## config.mk

```make
export PLATFORM = ihp-sg13g2
export DESIGN_NAME = blinky
export DESIGN_NICKNAME = d
export VERILOG_FILES = /design/src/rtl/blinky.sv
export SDC_FILE = /design/constraint.sdc
export NUM_CORES = 1
export LEC_CHECK = 0
export CAP_MARGIN = 20
export CORE_MARGIN = 20
export CORE_UTILIZATION = 30
export CTS_CLUSTER_SIZE = 5
export DETAILED_ROUTE_END_ITERATION = 8
export DONT_BUFFER_PORTS = 1
export SLEW_MARGIN = 30
export SYNTH_ARGS = -nofsm -noshare
export SYNTH_HDL_FRONTEND = slang
export SYNTH_SLANG_ARGS = --single-unit
```

## constraint.sdc

```tcl
create_clock -name clk -period 1.2 [get_ports clk]
set_input_delay 0 -clock clk [delete_from_list [all_inputs] [get_ports clk]]
set_output_delay 0 -clock clk [all_outputs]
set_load 0.02 [all_outputs]
```

## src/rtl/blinky.sv

```systemverilog
// Free-running blink divider: led is the MSB of a WIDTH-bit up-counter.
// The counter clears asynchronously on rst and counts on every rising clk edge.
module blinky #(
  parameter int WIDTH = 24
) (
  input  logic clk,
  input  logic rst,
  output logic led
);

  logic [WIDTH-1:0] r_cnt;

  // Natural modulo-2^WIDTH wrap; no terminal-count handling needed.
  always_ff @(posedge clk or posedge rst) begin
    if (rst) begin
      r_cnt <= '0;
    end else begin
      r_cnt <= r_cnt + 1'b1;
    end
  end

  // Straight from the flop, so led cannot glitch.
  assign led = r_cnt[WIDTH-1];

endmodule

```

# ---- Word level (Yosys, flattened, before mapping)
# Cells that the tools add are included.
dict set report word_totals {
  register_bits 24
  elab_cells 2
}
dict set report op_classes {
  addsub 1
}
# cell n
set ops {}
lappend ops {{adder 24 x 1 -> 24 bit (second input constant)} 1}

# ---- Depth between registers and ports, before layout
# Gate-level depths: netlist of the first run.
dict set report logic_depth {
  ltp_word 1
  ltp_mapped 5
}

# ---- Worst setup path before layout of the first run
# No wires, ideal clock.
dict set report synth_path {
  path_type {register to register}
  start {register r_cnt[1]}
  end {register r_cnt[23]}
  arrival_ns 0.932
  setup_ns 0.125
  t_required_ns 1.075
  period_less_slack_ns 1.057
  path_buffers 1
  setup_slack_ns 0.143
  path_stages_with_launch 6
  cell_sequence {dfrbpq_1 -> and4_2 -> nand4_1 -> buf_4 -> nor4_1 -> xor2_1}
}
dict set report synth_between {
  elab_chain_cells 1
}
# item line
set synth_lines {}
lappend synth_lines {{start: declaration} 11} ;# logic [WIDTH-1:0] r_cnt;
lappend synth_lines {{start signal: assignment} 18} ;# r_cnt <= r_cnt + 1'b1;
lappend synth_lines {{adder 24 x 1 -> 24 bit} 18}
# Every way passes these cells.

# ---- Final worst setup path of the first run
dict set report layout_path {
  start {register r_cnt[1]}
  end {register r_cnt[22]}
}
# Same word-level chain as after synthesis.

==> metrics, run 1 <==
Largest regs=r_cnt: 24 flops; first-pass GRT wire length=3.72 mm; CORE AREA=0.00591 mm²; Synth area leader=dfrbpq_1; number of inserted diodes=0; Root Buffer=buf_4; Final Hold Viols=0; Pwr Total=1.39 mW; Ports=3; Crit path max-delay family=simple AND/OR/NAND/NOR gates; Metal4 WL=21 µm; CTS tree=built; Synth top area share=0.633; unrepaired setup endpoints after global routing=yes; slowest CP cell=dfrbpq_1; Starting Density=0.314; CP peak stage delay=0.22 ns; pwr/cell area=698 mW/mm²; # setup viols final=0; cells after synthesis=84; syn nets=86; yosys warns=1; Longest Clk Path Bufs=2; CP endpoint kind=flip-flop; DRT Wirelength=2.08 mm; worst path bufs/invs=1; vias in the first global route=645; gpl congestion=0.453; Arrival @ worst endpoint=1.18 ns; maxcap violations=0; via count=582; DR WL/cell=21.4 µm; CP Max Fanout=8; share of cells above drive strength 1=0.0825; worst-path cell chain=and4_2 -> nand4_1 -> buf_2 -> nor4_1 -> xor2_1; Routed Antenna Nets=0; clk slew on worst S/H paths=0.04 ns; Fmax=0.899 GHz; Required @ worst endpoint=1.27 ns; Total Routing Usage GR=0.0245; initial antenna violation count=0; Iteration-0 DRC Markers=24; nets=101; synthesized area=0.00186 mm²; Yosys reg bits=24; row cnt=20; Clock Skew=0.00311 ns; max FFs per register=24; actual slew at the worst max-slew pin=0.229 ns; Critical Path Start Type=flip-flop; max-fanout violation count=0; worst-skew pair later-pin latency=0.19 ns; Tcrit/Tclk final=0.927; drt via density=6.00; clock sink count=24; Die Ht=119 µm; Synth cell types=15; CTS H-tree depth=2; top post-synthesis cells by area=dfrbpq_1 63%, xnor2_1 11%, xor2_1 7.0%, and4_1 3.1%, nand3_1 2.9%; leakage power=251 nW; total CTS buffers=5; Tap Count=0; Chip Width=119 µm; worst-case vdd ir drop=2.11 mV; uppermost routed layer=Metal4; die area=0.0141 mm²; Top reg by flops=r_cnt; Layout area overhead=7.13%; Syn Area/Cell=22.1 µm²; status=finished, final reports clean; post-synthesis sequential area ratio=0.633; wl on Metal2=1.12 mm; hold crit path type=input port to async pin; Final Critical Period=1.11 ns; leading cell type in the layout, fill and taps excluded=dfrbpq_1; fill count=383; Slew headroom=0.909; CP Class=flip-flop to flip-flop; port buffer count=0; Total Neg Setup Slack=0 ns; DP HPWL=1.51 mm; global route overflow=0; DRT Pass-1 Iters=3; pin count of the biggest net entering global routing=9; Metal3 Wirelength=939 µm; max-slew violation count=0; DRC Markers=0; most frequent cells in the layout=24 x dfrbpq_1, 14 x xnor2_1, 9 x xor2_1, 8 x buf_1, 7 x nand2_1
==> cell usage after synthesis (all sizes together) <==
| cell | n |
|---|---|
| dfrbpq | 24 |
| nor4 | 4 |
| and4 | 5 |
| xor2 | 9 |
| inv | 5 |
| nand2 | 7 |
| and2 | 1 |
| nor2 | 1 |
| buf | 2 |
| nand3 | 6 |
| nor3 | 3 |
| nand4 | 3 |
| xnor2 | 14 |
==> what timing repair did <==
item / 4_1_cts / 5_1_grt
endpoints found under the setup margin: 0 / 8
resized for setup: 0 / 1
hold buffers: 0 / 0
setup buffers: 0 / 1
==> metal layers <==
layer,vias to the layer above,GRT usage
Metal1,330,-
Metal2,250,0.0613
Metal3,2,0.0393
Metal4,0,0
Metal5,-,0
==> power by group <==
part	internal, mW	total [mW]	switching [mW]
logic	0.00162	0.0118	0.0101
registers	1.07	1.07	0
clock network	0.153	0.311	0.158
==> kinds of logic (layout without fill, tap and decap cells) <==
group | after synthesis | in the layout | synth area share
XOR/XNOR | 23 | 23 | 0.180
buffers and inverters | 7 | 20 | 0.0264
flip-flops | 24 | 24 | 0.633
AND/OR/NAND/NOR | 30 | 30 | 0.161
==> metrics by stage <==
step / worst slack, ns / util / std cells / hold slack [ns] / area, µm²
after floorplan: 0.143 / - / 84 / 0.205 / 1860
after detailed placement: 0.0678 / 0.321 / 91 / 0.219 / 1900
final: 0.0880 / 0.337 / 97 / 0.0664 / 1990
after global routing: -0.0166 / 0.337 / 97 / 0.0845 / 1990
after CTS: 0.0505 / 0.334 / 96 / 0.0699 / 1970
after global placement: 0.0821 / 0.321 / 91 / 0.220 / 1900
==> area by class of cell <==
type	instances	area, µm²	area share
timing repair buffer	10	81.6	0.0410
inverter	5	27.2	0.0137
clock buffer	5	72.6	0.0365
multi-input combinational	53	633	0.318
sequential	24	1180	0.591
==> worst register-to-register path, stage by stage (launching register included) <==
cell and delay [ns]:
dfrbpq_1 0.22, and4_2 0.21, nand4_1 0.11, buf_2 0.13
nor4_1 0.18, xor2_1 0.14
==> path summary, 6_finish.rpt <==
check / startpoint / endpoint / slack, ns / depth (start not counted)
min in group clk: r_cnt[19]$_DFF_PP0_ / r_cnt[19]$_DFF_PP0_ / 0.28 / 1
worst min register to register: r_cnt[19]$_DFF_PP0_ / r_cnt[19]$_DFF_PP0_ / 0.28 / 1
max in group asynchronous: rst / r_cnt[3]$_DFF_PP0_ / 0.84 / 2
worst min-delay path: rst / r_cnt[22]$_DFF_PP0_ / 0.07 / 1
worst max-delay path: r_cnt[1]$_DFF_PP0_ / r_cnt[22]$_DFF_PP0_ / 0.09 / 5
worst max register to register: r_cnt[1]$_DFF_PP0_ / r_cnt[22]$_DFF_PP0_ / 0.09 / 5
No activity file was read; power rests on OpenSTA's default activity.
==> inputs of run 2 (changes only) <==
ABC_AREA = 1   (was default)
==> metrics, run 2 <==
Total Routing Usage GR=0.0314 (was 0.0245); yosys warns=1 (unchanged); Metal3 Wirelength=1.12 mm (was 939 µm); Top reg by flops=r_cnt (unchanged); wl on Metal2=1.57 mm (was 1.12 mm); proportion of synthesized area in mux cells=0 (unchanged); post-cts hold buffer count=0 (unchanged); Crit Reg-Reg Startpoint=r_cnt[0]$_DFF_PP0_ (was r_cnt[1]$_DFF_PP0_); fin cells=151 (was 97); Final Critical Period=1.47 ns (was 1.11 ns); port buffer count=0 (unchanged); Synth area leader=dfrbpq_1 (unchanged); worst-skew pair later-pin latency=0.19 ns (about the same); Final Hold Viols=0 (unchanged); most frequent cells in the layout=33 x buf_1, 21 x inv_1, 21 x dfrbpq_1, 9 x xnor2_1 (was 24 x dfrbpq_1, 14 x xnor2_1, 9 x xor2_1, 8 x buf_1, 7 x nand2_1); leakage power=238 nW (was 251 nW); top post-synthesis cells by area=dfrbpq_1 60%, xnor2_1 6.7%, inv_1 5.9%, nor3_2 5.9%, nand3_1 3.3% (was dfrbpq_1 63%, xnor2_1 11%, xor2_1 7.0%, and4_1 3.1%, nand3_1 2.9%); Synth cell types=17 (was 15); Largest regs=r_cnt: 24 flops (unchanged); r2r setup slk=-0.27 ns (was 0.09 ns); Synth top area share=0.604 (was 0.633); Metal4 WL=47 µm (was 21 µm); die area=0.0145 mm² (was 0.0141 mm²); max-fanout violation count=0 (unchanged); Syn Area/Cell=18.4 µm² (was 22.1 µm²); Starting Density=0.321 (was 0.314); XOR/XNOR Fraction of Synth Area=0.0969 (was 0.180); Inst Count DP=133 (was 91); Yosys reg bits=24 (unchanged); Root Buffer=buf_4 (unchanged); leading cell type in the layout, fill and taps excluded=buf_1 (was dfrbpq_1); Compound-Gate Fraction of Synth Area=0.0233 (was 0); Top FF cell, synth=dfrbpq_1 (unchanged); main combinational cell family by area after synthesis=simple AND/OR/NAND/NOR gates (was XOR/XNOR gates); Layout area overhead=22.9% (was 7.13%); Commonest cells post-synth=24 x dfrbpq_1, 21 x inv_1, 9 x xnor2_1 (was 24 x dfrbpq_1, 14 x xnor2_1, 9 x xor2_1); via count=831 (was 582); # setup viols final=12 (was 0); pwr/cell area=597 mW/mm² (was 698 mW/mm²); R2R depth=11 (was 5); DRT Pass-1 Iters=4 (was 3); fin util=0.395 (was 0.337); Critical Path Start Type=flip-flop (unchanged); Routed Antenna Nets=0 (unchanged); CTS H-tree depth=2 (unchanged); number of inserted diodes=0 (unchanged); Chip Width=121 µm (was 119 µm); Simple-Gate Fraction of Synth Area=0.213 (was 0.161); actual slew at the worst max-slew pin=0.220 ns (was 0.229 ns); row cnt=20 (unchanged); clk slew on worst S/H paths=0.05 ns (was 0.04 ns); hold crit path type=input port to async pin (unchanged); Required @ worst endpoint=1.28 ns (was 1.27 ns); clock sink count=24 (unchanged); synthesized area=0.00195 mm² (was 0.00186 mm²); Slew headroom=0.912 (was 0.909); post-synthesis sequential area ratio=0.604 (was 0.633); pin count of the biggest net entering global routing=9 (unchanged); max FFs per register=24 (unchanged); Pwr Total=1.43 mW (was 1.39 mW); Ports=3 (unchanged); Clock Skew=0.00562 ns (was 0.00311 ns); maxcap violations=0 (unchanged); fill count=379 (was 383); max-slew violation count=0 (unchanged); Tap Count=0 (unchanged); syn nets=108 (was 86); share of cells above drive strength 1=0.205 (was 0.0825); cells after synthesis=106 (was 84); drt via density=5.50 (was 6.00); DR WL/cell=18.1 µm (was 21.4 µm); initial antenna violation count=0 (unchanged); Tcrit/Tclk final=1.23 (was 0.927); global route overflow=0 (unchanged); worst-case vdd ir drop=7.97 mV (was 2.11 mV); R2R Path End=r_cnt[22]$_DFF_PP0_ (unchanged); vias in the first global route=900 (was 645); Arrival @ worst endpoint=1.55 ns (was 1.18 ns); first-pass GRT wire length=4.97 mm (was 3.72 mm); cell with the most instances after synthesis=dfrbpq_1 (unchanged); Final WS setup=-0.273 ns (was 0.0880 ns); DRT Wirelength=2.74 mm (was 2.08 mm); Iteration-0 DRC Markers=38 (was 24); hold slack=0.0933 ns (was 0.0664 ns); uppermost routed layer=Metal4 (unchanged); gpl congestion=0.468 (was 0.453); DRC Markers=0 (unchanged); Die Ht=121 µm (was 119 µm); DP HPWL=1.85 mm (was 1.51 mm); CTS tree=built (unchanged); nets=152 (was 101); total CTS buffers=5 (unchanged); Total Neg Setup Slack=-2.15 ns (was 0 ns); CORE AREA=0.00606 mm² (was 0.00591 mm²); CP endpoint kind=flip-flop (unchanged); Fmax=0.679 GHz (was 0.899 GHz); failing checks=negative setup slack; status=complete, but fails checks (was finished, final reports clean); unrepaired setup endpoints after global routing=yes (unchanged); CP Max Fanout=4 (was 8); Longest Clk Path Bufs=2 (unchanged); CP Class=flip-flop to flip-flop (unchanged)
-- run 2: changes by cell type after synthesis, moves of 2 or more --
cell,previous run,this run
inv_1,5,21
and4_1,4,0
nor3_2,0,7
nand4_1,3,5
a21oi_1,0,4
nor2_1,1,8
nor4_1,4,0
xor2_1,9,4
xnor2_1,14,9
-- run 2: what timing repair did --
action / in CTS / in global routing
resized for setup: 8 / 8
cloned: 0 / 0
endpoints found under the setup margin: 12 / 17
pin swaps: 6 / 4
setup buffers: 34 / 2
-- run 2: worst max-delay path by stage --
stage,from,end,slack (ns)
5_1_grt,r_cnt[1]$_DFF_PP0_,r_cnt[22]$_DFF_PP0_,-0.40
3_3_place_gp,r_cnt[0]$_DFF_PP0_,r_cnt[23]$_DFF_PP0_,-0.22
3_5_place_dp,r_cnt[0]$_DFF_PP0_,r_cnt[22]$_DFF_PP0_,-0.26
6_report,r_cnt[0]$_DFF_PP0_,r_cnt[22]$_DFF_PP0_,-0.27
4_1_cts,r_cnt[1]$_DFF_PP0_,r_cnt[22]$_DFF_PP0_,-0.27
2_1_floorplan,r_cnt[0]$_DFF_PP0_,r_cnt[22]$_DFF_PP0_,-0.27
-- run 2: through the flow --
step	setup WS, ns	area, µm²
floorplan	-0.268	1960
global placement	-0.221	2160
detailed placement	-0.260	2160
CTS	-0.270	2470
global route	-0.403	2390
finish	-0.273	2390
-- run 2: power breakdown --
group / switching, mW / internal (mW)
registers: 0 / 1.07
logic: 0.0104 / 0.00162
clock network: 0.169 / 0.182
total: 0.179 / 1.25
-- run 2: final cells by class --
| type | instances | area (µm²) | area share |
|---|---|---|---|
| clock buffers | 8 | 94.3 | 0.0394 |
| inverters | 22 | 122 | 0.0508 |
| multi-input cells | 60 | 680 | 0.284 |
| flip-flops and latches | 24 | 1180 | 0.494 |
| repair buffers | 37 | 316 | 0.132 |
-- run 2: worst max-delay path: stages (launching register included) --
cell and delay (ns):
dfrbpq_2 0.21, nand2_2 0.06, nor3_2 0.09, nand4_1 0.17, nor3_2 0.11, nand3_1 0.13, nor3_2 0.10, nand3_1 0.10
buf_4 0.11, nor3_2 0.14, nand3_1 0.10, nand2_1 0.06
-- run 2: routing by layer --
metal	track usage	vias to the layer above
Metal1	-	442
Metal2	0.0827	378
Metal3	0.0475	11
Metal4	0	0
Metal5	0	-
-- run 2: logic make-up (layout without fill, tap and decap cells) --
group           after synthesis  after routing
xor+xnor                     13             13
compound gates                5              5
buf+inv                      22             67
simple gates                 42             42
flops                        24             24
==> inputs of run 3 (changes only) <==
MAX_ROUTING_LAYER = Metal4   (was default)
SKIP_CTS_REPAIR_TIMING = 1   (was default)
==> metrics, run 3 (synthesized netlist as in run 2, its figures left out) <==
status=complete, but fails checks (unchanged); failing checks=negative setup slack (unchanged); Die Ht=121 µm (unchanged); max-slew violation count=0 (unchanged); fin util=0.384 (was 0.395); share of cells above drive strength 1=0.163 (was 0.205); Top reg by flops=r_cnt (unchanged); Longest Clk Path Bufs=2 (unchanged); CTS tree=built (unchanged); DRT Wirelength=2.47 mm (was 2.74 mm); Required @ worst endpoint=1.27 ns (was 1.28 ns); clk slew on worst S/H paths=0.05 ns (about the same); CP Class=flip-flop to flip-flop (unchanged); die area=0.0145 mm² (unchanged); vias in the first global route=794 (was 900); Metal4 WL=86 µm (was 47 µm); Crit path max-delay family=simple AND/OR/NAND/NOR gates (unchanged); nets=148 (was 152); pre-CTS WS=-0.260 ns (unchanged); hold slack=0.0807 ns (was 0.0933 ns); Routed Antenna Nets=0 (unchanged); CORE AREA=0.00606 mm² (unchanged); initial antenna violation count=0 (unchanged); row cnt=20 (unchanged); Layout area overhead=19.5% (was 22.9%); fill count=384 (was 379); total CTS buffers=5 (unchanged); # setup viols final=12 (unchanged); Fmax=0.662 GHz (was 0.679 GHz); DRC Markers=0 (unchanged); DRT Pass-1 Iters=4 (unchanged); CP endpoint kind=flip-flop (unchanged); port buffer count=0 (unchanged); max FFs per register=24 (unchanged); global route overflow=0 (unchanged); CP peak stage delay=0.19 ns (was 0.21 ns); Arrival @ worst endpoint=1.58 ns (was 1.55 ns); pin count of the biggest net entering global routing=9 (unchanged); via count=799 (was 831); Critical Path Start Type=flip-flop (unchanged); worst path bufs/invs=1 (unchanged); Chip Width=121 µm (unchanged); Largest regs=r_cnt: 24 flops (unchanged); clock sink count=24 (unchanged); Ports=3 (unchanged); hold crit path type=input port to async pin (unchanged); max-fanout violation count=0 (unchanged); pwr/cell area=612 mW/mm² (was 597 mW/mm²); Final WS setup=-0.310 ns (was -0.273 ns); Total Routing Usage GR=0.0365 (was 0.0314); worst-skew pair later-pin latency=0.19 ns (about the same); Total Neg Setup Slack=-2.47 ns (was -2.15 ns); CP Max Fanout=4 (unchanged); leakage power=241 nW (was 238 nW); fin cells=147 (was 151); worst-case vdd ir drop=5.28 mV (was 7.97 mV); first-pass GRT wire length=4.13 mm (was 4.97 mm); Starting Density=0.321 (unchanged); Tcrit/Tclk final=1.26 (was 1.23); Metal3 Wirelength=1.06 mm (was 1.12 mm); DP HPWL=1.85 mm (unchanged); Slew headroom=0.912 (about the same); maxcap violations=0 (unchanged); Tap Count=0 (unchanged); leading cell type in the layout, fill and taps excluded=buf_1 (unchanged); number of inserted diodes=0 (unchanged); Final Hold Viols=0 (unchanged); drt via density=5.44 (was 5.50); most frequent cells in the layout=31 x buf_1, 22 x dfrbpq_1, 21 x inv_1, 9 x xnor2_1 (was 33 x buf_1, 21 x inv_1, 21 x dfrbpq_1, 9 x xnor2_1); slowest CP cell=dfrbpq_2 (unchanged); CTS H-tree depth=2 (unchanged); Final Critical Period=1.51 ns (was 1.47 ns); Clock Skew=0.00688 ns (was 0.00562 ns); worst-path cell chain=buf_2 -> nand3_1 -> nor3_2 -> nand4_1 -> nor3_2 -> nand4_1 -> nor3_2 -> nand4_1 -> nand2_1 -> nand2_1 (was nand2_2 -> nor3_2 -> nand4_1 -> nor3_2 -> nand3_1 -> nor3_2 -> nand3_1 -> buf_4 -> nor3_2 -> nand3_1 -> nand2_1); Root Buffer=buf_4 (unchanged); unrepaired setup endpoints after global routing=yes (unchanged); gpl congestion=0.574 (was 0.468); actual slew at the worst max-slew pin=0.221 ns (was 0.220 ns); Iteration-0 DRC Markers=28 (was 38); DR WL/cell=16.8 µm (was 18.1 µm); Inst Count DP=133 (unchanged); wl on Metal2=1.32 mm (was 1.57 mm)
run 3: layout make-up:
type / instances / area [µm²] / area share
sequential: 24 / 1180 / 0.507
multi-input combinational: 60 / 662 / 0.285
timing repair buffer: 33 / 269 / 0.115
inverter: 22 / 122 / 0.0523
clock buffer: 8 / 94.3 / 0.0406
run 3: metal layers:
| layer | vias to the layer above | part of all wire | GRT usage |
|---|---|---|---|
| Metal1 | 434 | - | - |
| Metal2 | 347 | 0.54 | 0.0644 |
| Metal3 | 18 | 0.43 | 0.0429 |
| Metal4 | 0 | 0.035 | 0 |
| Metal5 | - | 0 | - |
run 3: worst paths after layout:
kind | from | to | slack (ns) | cells after the start
worst max-delay path | r_cnt[1]$_DFF_PP0_ | r_cnt[22]$_DFF_PP0_ | -0.31 | 10
worst min-delay path | rst | r_cnt[2]$_DFF_PP0_ | 0.08 | 1
worst max register to register | r_cnt[1]$_DFF_PP0_ | r_cnt[22]$_DFF_PP0_ | -0.31 | 10
worst min register to register | r_cnt[8]$_DFF_PP0_ | r_cnt[8]$_DFF_PP0_ | 0.29 | 1
max in group asynchronous | rst | r_cnt[12]$_DFF_PP0_ | 0.83 | 2
min in group clk | r_cnt[8]$_DFF_PP0_ | r_cnt[8]$_DFF_PP0_ | 0.29 | 1
run 3: worst register-to-register path: stages (launching register included):
cell	delay (ns)
dfrbpq_2	0.19
buf_2	0.08
nand3_1	0.11
nor3_2	0.11
nand4_1	0.18
nor3_2	0.11
nand4_1	0.16
nor3_2	0.18
nand4_1	0.15
nand2_1	0.08
nand2_1	0.07
run 3: per-stage QoR:
step / total power, mW / area [µm²]
6_report: 1.42 / 2330
5_1_grt: 1.46 / 2330
4_1_cts: 1.43 / 2260
3_5_place_dp: 1.09 / 2160
3_3_place_gp: 1.09 / 2160
2_1_floorplan: 1.09 / 1960
run 3: power breakdown:
part	total, mW	internal [mW]	switching (mW)
logic	0.0118	0.00162	0.0102
registers	1.07	1.07	0
clock network	0.344	0.181	0.162
total	1.42	1.25	0.172
